## config.mk

```make
export PLATFORM = asap7
export DESIGN_NAME = add_4_serial_flat
export DESIGN_NICKNAME = d
export VERILOG_FILES = /design/src/rtl/add_pkg.sv /design/src/rtl/add_4_serial_if.sv /design/src/rtl/add_out_reg.sv /design/src/rtl/add_4_serial.sv /design/src/flat_wrapper.sv
export SDC_FILE = /design/constraint.sdc
export NUM_CORES = 1
export LEC_CHECK = 0
export ABC_AREA = 1
export BUFFER_PORTS_ARGS = -buffer_cell BUFx2_ASAP7_75t_R
export CAP_MARGIN = 30
export CORE_MARGIN = 0.75
export CORE_UTILIZATION = 55
export CORNER = BC
export DETAILED_ROUTE_END_ITERATION = 16
export MAX_ROUTING_LAYER = M5
export PLACE_DENSITY_LB_ADDON = 0.3
export RECOVER_POWER = 100
export SETUP_SLACK_MARGIN = 15.0
export SYNTH_ARGS = -nofsm -noshare
export SYNTH_HDL_FRONTEND = slang
export SYNTH_SLANG_ARGS = --single-unit
```

## constraint.sdc

```tcl
# times in ps, capacitances in fF
create_clock -name i_clk -period 400 [get_ports i_clk]
set_clock_uncertainty 15 [all_clocks]
set_input_delay 120 -clock i_clk [delete_from_list [all_inputs] [get_ports i_clk]]
set_output_delay 120 -clock i_clk [all_outputs]
set_load 2 [all_outputs]
```

## src/rtl/add_pkg.sv

```systemverilog
// Shared constants and types for the serial 4-input adder.
package add_pkg;

  localparam int DATA_W_DFLT = 8;
  localparam int GROUP_N     = 4;

  // Sum width that holds GROUP_N maximal operands without overflow.
  function automatic int sum_w(input int data_w);
    return data_w + $clog2(GROUP_N);
  endfunction

  typedef logic [1:0] cnt_t;

endpackage

```

## src/rtl/add_4_serial_if.sv

```systemverilog
// Operand input stream and group-sum output stream of add_4_serial.
// o_avg exists only when ADD_4_SERIAL_AVG_EN is defined.
interface add_4_serial_if #(
  parameter int DATA_W = add_pkg::DATA_W_DFLT
);
  localparam int SUM_W = add_pkg::sum_w(DATA_W);

  logic              i_valid;
  logic [DATA_W-1:0] i_data;
  logic              o_ready;
  logic              o_valid;
  logic [SUM_W-1:0]  o_sum;
  logic              i_ready;
`ifdef ADD_4_SERIAL_AVG_EN
  logic [DATA_W-1:0] o_avg;
`endif

  modport slave (
    input  i_valid, i_data, i_ready,
    output o_ready, o_valid, o_sum
`ifdef ADD_4_SERIAL_AVG_EN
    , output o_avg
`endif
  );

  modport master (
    output i_valid, i_data, i_ready,
    input  o_ready, o_valid, o_sum
`ifdef ADD_4_SERIAL_AVG_EN
    , input o_avg
`endif
  );

endinterface

```

## src/rtl/add_out_reg.sv

```systemverilog
// Output holding register: loads a completed group sum, holds it until drained.
// With ADD_4_SERIAL_AVG_EN the rounded average is registered alongside.
module add_out_reg
  import add_pkg::*;
#(
  parameter  int DATA_W = DATA_W_DFLT,
  localparam int SUM_W  = sum_w(DATA_W)
) (
  input  logic              clk,
  input  logic              rst_n,
  input  logic              load_i,
  input  logic [SUM_W-1:0]  sum_i,
  input  logic              ready_i,
  output logic              valid_o,
  output logic [SUM_W-1:0]  sum_o
`ifdef ADD_4_SERIAL_AVG_EN
  , output logic [DATA_W-1:0] avg_o
`endif
);

  logic             valid_q;
  logic [SUM_W-1:0] sum_q;

  // A load while full only happens when the old value drains the same cycle,
  // so load always wins over drain.
  always_ff @(posedge clk or negedge rst_n) begin
    if (!rst_n) begin
      valid_q <= 1'b0;
      sum_q   <= '0;
    end else if (load_i) begin
      valid_q <= 1'b1;
      sum_q   <= sum_i;
    end else if (valid_q && ready_i) begin
      valid_q <= 1'b0;
    end
  end

  assign valid_o = valid_q;
  assign sum_o   = sum_q;

`ifdef ADD_4_SERIAL_AVG_EN
  logic [DATA_W-1:0] avg_q;
  logic [SUM_W-1:0]  rounded;

  // Round half up; 4*max+2 still fits in SUM_W bits.
  assign rounded = sum_i + {{(SUM_W-2){1'b0}}, 2'd2};

  always_ff @(posedge clk or negedge rst_n) begin
    if (!rst_n) begin
      avg_q <= '0;
    end else if (load_i) begin
      avg_q <= DATA_W'(rounded >> 2);
    end
  end

  assign avg_o = avg_q;
`endif

endmodule

```

## src/rtl/add_4_serial.sv

```systemverilog
// Serial adder: sums every group of 4 accepted operands onto a registered stream.
// Define ADD_4_SERIAL_AVG_EN to also output the rounded group average.
module add_4_serial
  import add_pkg::*;
#(
  parameter  int DATA_W = DATA_W_DFLT,
  localparam int SUM_W  = sum_w(DATA_W)
) (
  input  logic            i_clk,
  input  logic            i_rst_n,
  input  logic            i_clear,
  add_4_serial_if.slave   s
);

  cnt_t             cnt_q, cnt_d;
  logic [SUM_W-1:0] acc_q, acc_d;
  logic [SUM_W-1:0] grp_sum;
  logic             last;
  logic             take;
  logic             load;

  assign last    = (cnt_q == cnt_t'(GROUP_N - 1));
  // Only the completing operand stalls, and only if the old sum cannot leave.
  assign s.o_ready = ~(last & s.o_valid & ~s.i_ready);
  assign take    = s.i_valid & s.o_ready & ~i_clear;
  assign grp_sum = acc_q + {{(SUM_W-DATA_W){1'b0}}, s.i_data};
  assign load    = take & last;

  // NOTE: every always_comb output gets a default first so no latch is inferred.
  always_comb begin
    acc_d = acc_q;
    cnt_d = cnt_q;
    if (i_clear) begin
      acc_d = '0;
      cnt_d = '0;
    end else if (take) begin
      if (last) begin
        acc_d = '0;
        cnt_d = '0;
      end else begin
        acc_d = grp_sum;
        cnt_d = cnt_q + 2'd1;
      end
    end
  end

  // NOTE: state registers use non-blocking assignments only; blocking here
  // would make the result depend on process evaluation order.
  always_ff @(posedge i_clk or negedge i_rst_n) begin
    if (!i_rst_n) begin
      acc_q <= '0;
      cnt_q <= '0;
    end else begin
      acc_q <= acc_d;
      cnt_q <= cnt_d;
    end
  end

  add_out_reg #(
    .DATA_W (DATA_W)
  ) u_out_reg (
    .clk     (i_clk),
    .rst_n   (i_rst_n),
    .load_i  (load),
    .sum_i   (grp_sum),
    .ready_i (s.i_ready),
    .valid_o (s.o_valid),
    .sum_o   (s.o_sum)
`ifdef ADD_4_SERIAL_AVG_EN
    , .avg_o (s.o_avg)
`endif
  );

endmodule
```

## src/flat_wrapper.sv

```systemverilog
// flat-port wrapper written by rule: the top's interface ports become plain ports
module add_4_serial_flat import add_pkg::*;
#(
  parameter  int DATA_W = DATA_W_DFLT,
  localparam int SUM_W  = sum_w(DATA_W)
)
  (i_clk, i_rst_n, i_clear, s_i_valid, s_i_data, s_i_ready, s_o_ready, s_o_valid, s_o_sum);
  add_4_serial_if #(.DATA_W(DATA_W)) s_i ();
  input  logic i_clk;
  input  logic i_rst_n;
  input  logic i_clear;
  input wire logic [$bits(s_i.i_valid)-1:0] s_i_valid;
  input wire logic [$bits(s_i.i_data)-1:0] s_i_data;
  input wire logic [$bits(s_i.i_ready)-1:0] s_i_ready;
  output wire logic [$bits(s_i.o_ready)-1:0] s_o_ready;
  output wire logic [$bits(s_i.o_valid)-1:0] s_o_valid;
  output wire logic [$bits(s_i.o_sum)-1:0] s_o_sum;
  assign s_i.i_valid = s_i_valid;
  assign s_i.i_data = s_i_data;
  assign s_i.i_ready = s_i_ready;
  assign s_o_ready = s_i.o_ready;
  assign s_o_valid = s_i.o_valid;
  assign s_o_sum = s_i.o_sum;
  add_4_serial #(.DATA_W(DATA_W)) u_core (.i_clk(i_clk), .i_rst_n(i_rst_n), .i_clear(i_clear), .s(s_i));
endmodule
```

After elaboration in Yosys (flattened, before gate mapping) --
Cells that the tools add are included.
Cells by class: add/sub/neg operators 2, multipliers 0, div/mod/pow operators 0, order comparisons 0, equal/unequal tests 1, shift-type cells 0, muxes and demuxes 8, bitwise logic cells 8, reduce and logical (&&, ||, !) cells 3
Operators by type and width (number):
- $mux 10 | 3
- $add 10x8->10 | 1
- $mux 2 | 3
- $and 1x1->1 | 5
- $reduce_bool 2->1 | 2
- $not 1->1 | 3
- $add 2x1->2 const B | 1
- $eq 2x2->1 const B | 1
- $mux 1 | 2
- $logic_and 1x1->1 | 1
Storage, ports and cells: bits in registers 23, bits in latches 0, memory bits (writable) 0, memory bits (read-only) 0, input bits 13, output and inout port bits 12, logic and storage cells 26, memories kept 0

Depth between registers and ports, before layout --
Gate-level depths: netlist of run 1.
depth in word-level cells 8, mapped depth 10, mapped depth without buffers 10

Hierarchy --
From an unflattened synthesis of run 1, not the netlist that was laid out.
Unflattened totals: cells, all modules 168, area, all modules 22.205 sq um
Modules (own cells, without submodules):
- add_4_serial | instances 1, cells each 121, area each 15.076 sq um, sequential area each 4.549 sq um
- add_out_reg | instances 1, cells each 47, area each 7.130 sq um, sequential area each 4.170 sq um

Worst setup path before layout of run 1 --
Ideal clock, no wire load.
kind input-to-output, from input s_i_ready, to output s_o_ready, data arrival time 143.0 ps, required time 265.0 ps, setup slack 122.0 ps, stages 2, buffers on the path 0, cells stage by stage NOR2x1 -> NAND2x2
On the way: word-level cells in the longest chain between the ends 3
Ends and longest elaborated chain:
- start: declaration | line flat_wrapper.sv:14 | input wire logic [$bits(s_i.i_ready)-1:0] s_i_ready;
- $not 1->1 | line add_4_serial.sv:24 | assign s.o_ready = ~(last & s.o_valid & ~s.i_ready);
- $and 1x1->1 | line add_4_serial.sv:24
- $not 1->1 | line add_4_serial.sv:24
- end: declaration | line flat_wrapper.sv:15 | output wire logic [$bits(s_i.o_ready)-1:0] s_o_ready;
No other way between the ends.

Worst setup path in the final report of run 1 --
Ends and elaborated chain as after synthesis.

==> results of run 1 <==
flip-flops by register name (all words and copies together) (netlist names):
name,cells
u_core.acc_q,10
u_core.u_out_reg.valid_o,1
u_core.u_out_reg.sum_o,10
u_core.cnt_q,2
through the flow:
| step | utilization [%] | setup slack [ps] | instance area (µm²) | instances |
|---|---|---|---|---|
| 6_report | 66.3 | 95.3 | 25.8 | 255 |
| 3_5_place_dp | 66.2 | 93.7 | 25.7 | 251 |
| 4_1_cts | 66.9 | 93.4 | 26.0 | 255 |
| 2_1_floorplan | - | 122 | 22.8 | 182 |
| 5_1_grt | 66.3 | 93.5 | 25.8 | 255 |
| 3_3_place_gp | 66.2 | 94.4 | 25.7 | 251 |
cell type report:
class	count	area, µm²	area share, %
timing repair buffer	24	1.75	6.78
inverter	36	1.60	6.22
multi-input combinational	99	11.1	43.0
clock buffer	4	0.292	1.13
tie	23	1.01	3.90
tap	46	1.34	5.20
sequential	23	8.72	33.8
worst register-to-register path: cells and delay by family (launching register included):
kind / cells / stage delay, ps
buf+inv: 1 / 37
compound gates: 1 / 13
flops: 1 / 54
simple gates: 5 / 103
placed cells by master (no fill, tap or decap), drive strengths merged:
master / instances
AND3: 3
TIEHI: 23
OAI22: 4
NAND2: 16
INV: 36
XNOR2: 3
BUF: 28
NOR2: 18
AO21: 10
OAI21: 8
XOR2: 11
OA21: 2
DFFASRHQN: 23
AOI21: 10
AO22: 3
FA: 1
AND2: 10
synth_stat cells:
master / instances
AO21x1: 8
BUFx6f: 1
INVx1: 32
XNOR2x2: 3
INVx3: 1
NAND2x2: 3
INVx2: 2
FAx1: 1
OAI22x1: 4
NOR2x1: 14
NAND2x1: 13
AND2x4: 1
AO21x2: 2
TIEHIx1: 1
AND2x2: 9
OA21x2: 2
INVx4: 1
AND3x1: 3
DFFASRHQNx1: 23
NOR2x2: 4
AO22x1: 3
XOR2x1: 3
XOR2x2: 8
OAI21x1: 8
AOI21x1: 10
cells by family (layout without fill, tap and decap cells):
family	count (synthesis)	after routing	share of synthesized area, %
flops	23	23	39.9
simple gates	47	47	21.0
fa+ha+maj	1	1	0.935
xor+xnor	14	14	10.5
other cells	1	23	0.200
buf+inv	37	64	8.34
compound gates	37	37	19.2
worst paths after layout:
| path | endpoint | slack, ps | cells past startpoint |
|---|---|---|---|
| setup / recovery | s_o_ready | 95 | 4 |
| hold / removal | u_core.acc_q[1]$_DFFE_PN0P_ | 27 | 1 |
| setup reg to reg | u_core.acc_q[0]$_DFFE_PN0P_ | 169 | 7 |
| hold reg to reg | u_core.acc_q[1]$_DFFE_PN0P_ | 27 | 1 |
| max in group asynchronous | u_core.cnt_q[1]$_DFFE_PN0P_ | 278 | 1 |
| min in group asynchronous | u_core.u_out_reg.valid_o$_DFFE_PN0P_ | 76 | 1 |
power by group through the flow:
stage           clock, W  sequential (W)  combinational [W]
3_5_place_dp           0        0.000110           0.000138
6_report       0.0000382        0.000108           0.000136
3_3_place_gp           0        0.000109           0.000136
4_1_cts        0.0000392        0.000108           0.000138
2_1_floorplan          0        0.000108           0.000108
5_1_grt        0.0000415        0.000109           0.000143
per-layer routing:
| metal | global-route usage (%) | share of wire (%) | vias up |
|---|---|---|---|
| M2 | 17.0 | 38 | 765 |
| M7 | - | 0 | - |
| M3 | 15.4 | 51 | 61 |
| M1 | - | - | 556 |
| M4 | 1.05 | 6.0 | 14 |
| M5 | 2.44 | 4.2 | 0 |
| M6 | - | 0 | 0 |
==> impl_results.md, run 1 <==
* Status: finished, final reports clean
* Root Buffer: BUFx2
* Total CTS buffers at 3
* Combinational share of power at 48.2%
* Crit Path Max Fanout at 2
* Slew @ Worst Pin at 71.8 ps
* Crit-path leading delay family: buffers and inverters
* Hold_ws at 26.5 ps
* Diode count at 0
* Total track usage at around 9.6%
* Syn avg cell area at roughly 0.14 µm²
* Synth area leaders: DFFASRHQNx1, INVx1, XOR2x2
* Worst min path class: reg2reg
* Vias per inst at 5.47
* Sw Pwr at roughly 0.00011 W
* Area share of the leading cell type in the synthesized netlist at 39.9%
* Clock network fraction of design power at a little over an eighth
* Leak Pwr at between 10 and 15 nW
* Post-CTS Setup Bufs at 0
* Row count at 23
* Clock sink total at 23
* Detail Route Antenna Nets at 0
* Int Power at between 0.00015 and 0.0002 W
* Via count at between 1000 and 1500
* Final WL at ~330 µm
* DP HPWL at between 200 and 300 µm
* Critical path arrival at between 150 and 200 ps
* H-tree levels at 1
* Largest area contributor in the netlist: DFFASRHQNx1
* Tot Pwr at ~0.00028 W
* CP startpoint: s_i_ready
* Die width at slightly below 8 µm
* Max Transition Viols Final at 0
* Worst-Skew Late Latency at between 30 and 40 ps
* Netlist Area Pre-Place at 21.8 µm²
* CTS resizes at 0
* Vias in the first global route at roughly 1300
* Switch share at roughly two fifths
* CP Cell Sequence: BUFx2 > NOR2x1 > NAND2x2 > BUFx2
* Register bit total from synthesis at 23
* RR Startpoint: u_core.cnt_q[0]$_DFFE_PN0P_
* Global route total overflow at 0
* Setup_tns at 0 ps
* Max rail drop VDD at between 2000 and 3000 µV
* IO buf count at 24
* Slowest-stage cell, CP: BUFx2
* Type of origin of the critical path: primary input
* Worst Path Class, Setup: in2out
* Largest net degree at the start of global routing at 24
* Wire length on M2 at ~130 µm
* Pwr/cell area at approximately 11000 mW/mm²
* # fillers at around 210
* Gpl congestion at 0.532
* CTS tree: done
* M4 WL at about 20 µm
* Die footprint at 60.9 µm²
* Post-synthesis sequential area ratio at 39.9%
* Core area at a little under 40 µm²
* Longest Clk Path Bufs at 2
* Count of buffer and inverter cells on the critical path at 2
* Slew headroom at slightly below 80%
* Synth-to-Final Area Change at 18.1%
* Tcrit/Tclk final at between 70% and 80%
* M3 wire length at ~170 µm
* Ys Warns at 1
* Share of power burned in registers at approximately two fifths
* Setup violators final at 0
* Starting DRT DRC Count at 14
* First-pass GRT wire length at 570 µm
* Min Tclk post-route at between 300 and 400 ps
* Cells after synthesis at 160
* Final net count at about 220
* Fmax at about 3300 MHz
* Wire per inst at 1.31 µm
* Critical Path Sink Type: primary output
* Clk pin slew, worst setup/hold paths at roughly 27 ps
* Hold path startpoint: u_core.acc_q[1]$_DFFE_PN0P_
* CTS Hold Bufs at 0
* DRC viols at 0
* Fin. Hold Viols at 0
* DR pass1 iterations at 2
* Most used cell, CP: BUFx2
* Worst EP required at 265 ps
* Initial Util at between 50% and 60%
* RSZ-0062 raised after global routing: false
* CP peak stage delay at about 16 ps
* Layout cell share with drive strength beyond 1 at 28.7%
* Unique masters post-synth at 25
* # IOs at 25
* Chip height at 7.80 µm
* Max-cap viol count at 0
Note: power is estimated with default switching activity, not from simulation.
==> run 2, diff against run 1 <==
--- a/config.mk
+++ b/config.mk
@@ -5,7 +5,7 @@
 export SDC_FILE = /design/constraint.sdc
 export NUM_CORES = 1
 export LEC_CHECK = 0
-export ABC_AREA = 1
+export ABC_AREA = 0
 export BUFFER_PORTS_ARGS = -buffer_cell BUFx2_ASAP7_75t_R
 export CAP_MARGIN = 30
 export CORE_MARGIN = 0.75
==> constraint.sdc (replaced) <==
# times in ps, capacitances in fF
create_clock -name i_clk -period 310 [get_ports i_clk]
set_clock_uncertainty 15 [all_clocks]
set_input_delay 93 -clock i_clk [delete_from_list [all_inputs] [get_ports i_clk]]
set_output_delay 93 -clock i_clk [all_outputs]
set_load 2 [all_outputs]
==> impl_results.md, run 2 <==
* Vias per inst at 5.95 (+8.6%)
* CTS tree: done
* Reg2reg setup slack at 60 ps (-109 ps)
* DRC viols at 0 (unchanged)
* Worst min path class: reg2reg
* CTS resizes at 0 (unchanged)
* Fin. Hold Viols at 0 (unchanged)
* Synth area leaders: DFFASRHQNx1, XNOR2x2, AND2x2
* Most frequent cells in the layout: INVx1, BUFx2, DFFASRHQNx1, TIEHIx1, AND2x2
* Worst Path Class, Setup: in2out
* Clock sink total at 23 (unchanged)
* Diode count at 0 (unchanged)
* Initial Util at 57.8% (+1.6 points)
* Min Tclk post-route at ~270 ps
* Wire per inst at 1.43 µm (+9.2%)
* Register bit total from synthesis at 23 (unchanged)
* Total CTS buffers at 3 (unchanged)
* RR Startpoint: u_core.acc_q[0]$_DFFE_PN0P_
* Tot Pwr at 0.000442 W (+57%)
* Commonest non-fill, non-tap cell in the layout: INVx1
* Largest net degree at the start of global routing at 24 (unchanged)
* IO buf count at 24 (unchanged)
* Clk pin slew, worst setup/hold paths at 28 ps (about the same)
* Ys Warns at 1 (unchanged)
* Worst Setup EP: s_o_ready
* CTS Hold Bufs at 0 (unchanged)
* Post-synth top cells: INVx1, DFFASRHQNx1, AND2x2
* H-tree levels at 1 (unchanged)
* Longest Clk Path Bufs at 2 (unchanged)
* Sw Pwr at 0.000162 W (+49%)
* Reg2reg path depth at 9 (+2)
* Post-CTS Setup Bufs at 0 (unchanged)
* Highest routed layer: M5
* Syn avg cell area at 0.139 µm² (+2.0%)
* Setup_tns at 0 ps (unchanged)
* DP HPWL at 315 µm (+12%)
* RSZ-0062 raised after global routing: false
* M3 wire length at 195 µm (+14%)
* Share of power burned in registers at 34.9% (-3.3 points)
* Vias in the first global route at 1574 (+17%)
* Multi-input logic area at 13.8 µm² (+25%)
* Worst-Skew Late Latency at 36 ps (+2 ps)
* Root Buffer: BUFx2
* Chip height at 8.25 µm (+5.8%)
* Type of origin of the critical path: primary input
* Total track usage at 10.1% (+0.50 points)
* Crit Reg-Reg Endpoint: u_core.u_out_reg.sum_o[8]$_DFFE_PN0P_
* Final instance area at 28.9 µm² (+12%)
* Top_reg_cell synth: DFFASRHQNx1
* Final core occ at 66.5% (+0.23 points)
* Wire length on M2 at 157 µm (+24%)
* Ys async rst share at 100% (unchanged)
* Via count at 1635 (+17%)
* Layout cell share with drive strength beyond 1 at 39.6% (+11 points)
* Core area at 43.4 µm² (+12%)
* Max-cap viol count at 0 (unchanged)
* Max rail drop VDD at 3150 µV (+6.3%)
* Synth-to-Final Area Change at 15.2%
* Unique masters post-synth at 39 (+56%)
* Max Transition Viols Final at 0 (unchanged)
* Die footprint at 68.1 µm² (+12%)
* Combinational share of power at 49.2% (+1.0 points)
* Netlist Area Pre-Place at 25.1 µm² (+15%)
* M4 WL at 26 µm (+30%)
* Cells after synthesis at 180 (+13%)
* Crit Path Max Fanout at 3 (+1)
* Setup violators final at 0 (unchanged)
* FF/Latch Area at 8.72 µm² (unchanged)
* Row count at 24 (+4.3%)
* Die width at 8.25 µm (+5.8%)
* Fmax at approximately 3800 MHz
* Worst EP required at 202 ps (-63 ps)
* Dpl cell area at 28.7 µm² (+11%)
* Final net count at 242 (+8.0%)
* DR pass1 iterations at 3 (+1)
* Starting DRT DRC Count at 7 (-7)
* Clock network fraction of design power at 15.9% (+2.4 points)
* Int Power at 0.000280 W (+62%)
* Detail Route Antenna Nets at 0 (unchanged)
* Leak Pwr at 15.3 nW (+18%)
* First-pass GRT wire length at 674 µm (+18%)
* Switch share at 36.6% (-1.9 points)
* Largest area contributor in the netlist: DFFASRHQNx1
* Pwr/cell area at 15300 mW/mm² (+40%)
* # IOs at 25 (unchanged)
* Tcrit/Tclk final at a little under nine tenths
* Count leader, synth: INVx1
* Critical path arrival at 158 ps (-12 ps)
* # fillers at 255 (+20%)
* Status: finished, final reports clean
* Slew @ Worst Pin at 88.1 ps (+16.4 ps)
* Area share of the leading cell type in the synthesized netlist at 34.8% (-5.1 points)
* Post-synthesis sequential area ratio at 34.8% (-5.1 points)
* Final WL at 392 µm (+18%)
* Gpl congestion at 0.527 (-0.90%)
* Critical Path Sink Type: primary output
* Slew headroom at 72.5% (-5.1 points)
* CP startpoint: s_i_ready
* Global route total overflow at 0 (unchanged)
run 2: metrics by stage:
stage	cells	setup slack (ps)	hold slack (ps)
floorplan	202	30.9	23.6
global placement	271	18.1	25.1
detailed placement	271	16.5	25.4
CTS	275	42.8	25.6
global route	275	42.9	27.2
finish	275	44.1	25.4
run 2: layer usage:
layer | up-vias | track usage (%)
M6 | 0 | -
M1 | 665 | -
M7 | - | -
M2 | 877 | 17.3
M5 | 0 | 2.59
M4 | 17 | 1.54
M3 | 76 | 16.2
run 2: area by class of cell:
type,instances,share of cell area (%)
clock buffers,4,1.57
multi-input cells,117,47.8
tie cells,23,3.48
well taps,48,4.85
flip-flops and latches,23,30.2
inverters,33,5.20
repair buffers,27,6.87
run 2: worst max-delay path: stages:
cell	delay, ps
BUFx2	12
OR4x2	34
BUFx2	18
run 2: worst min path at each step:
stage,end,slack [ps],start,cells after the start
global route,u_core.u_out_reg.valid_o$_DFFE_PN0P_,27,u_core.u_out_reg.valid_o$_DFFE_PN0P_,1
global placement,u_core.u_out_reg.valid_o$_DFFE_PN0P_,25,u_core.u_out_reg.valid_o$_DFFE_PN0P_,1
floorplan,u_core.u_out_reg.valid_o$_DFFE_PN0P_,24,u_core.u_out_reg.valid_o$_DFFE_PN0P_,1
CTS,u_core.u_out_reg.valid_o$_DFFE_PN0P_,26,u_core.u_out_reg.valid_o$_DFFE_PN0P_,1
detailed placement,u_core.u_out_reg.valid_o$_DFFE_PN0P_,25,u_core.u_out_reg.valid_o$_DFFE_PN0P_,1
finish,u_core.u_out_reg.valid_o$_DFFE_PN0P_,25,u_core.u_out_reg.valid_o$_DFFE_PN0P_,1
run 2: power groups by stage:
stage	Clock, W	Sequential [W]	Combinational (W)
3_3_place_gp	0	0.000157	0.000218
5_1_grt	0.0000734	0.000157	0.000228
2_1_floorplan	0	0.000151	0.000191
3_5_place_dp	0	0.000158	0.000219
6_report	0.0000701	0.000154	0.000217
4_1_cts	0.0000709	0.000155	0.000220
run 2: cells by family after synthesis:
kind of cell,share of synthesized area (%)
AOI/OAI and AO/OA,25.2
xor gates and xnor gates,9.71
adders and majority gates,2.91
buffers and inverters,9.08
DFF,34.8
other,0.175
and+or+nand+nor,18.1
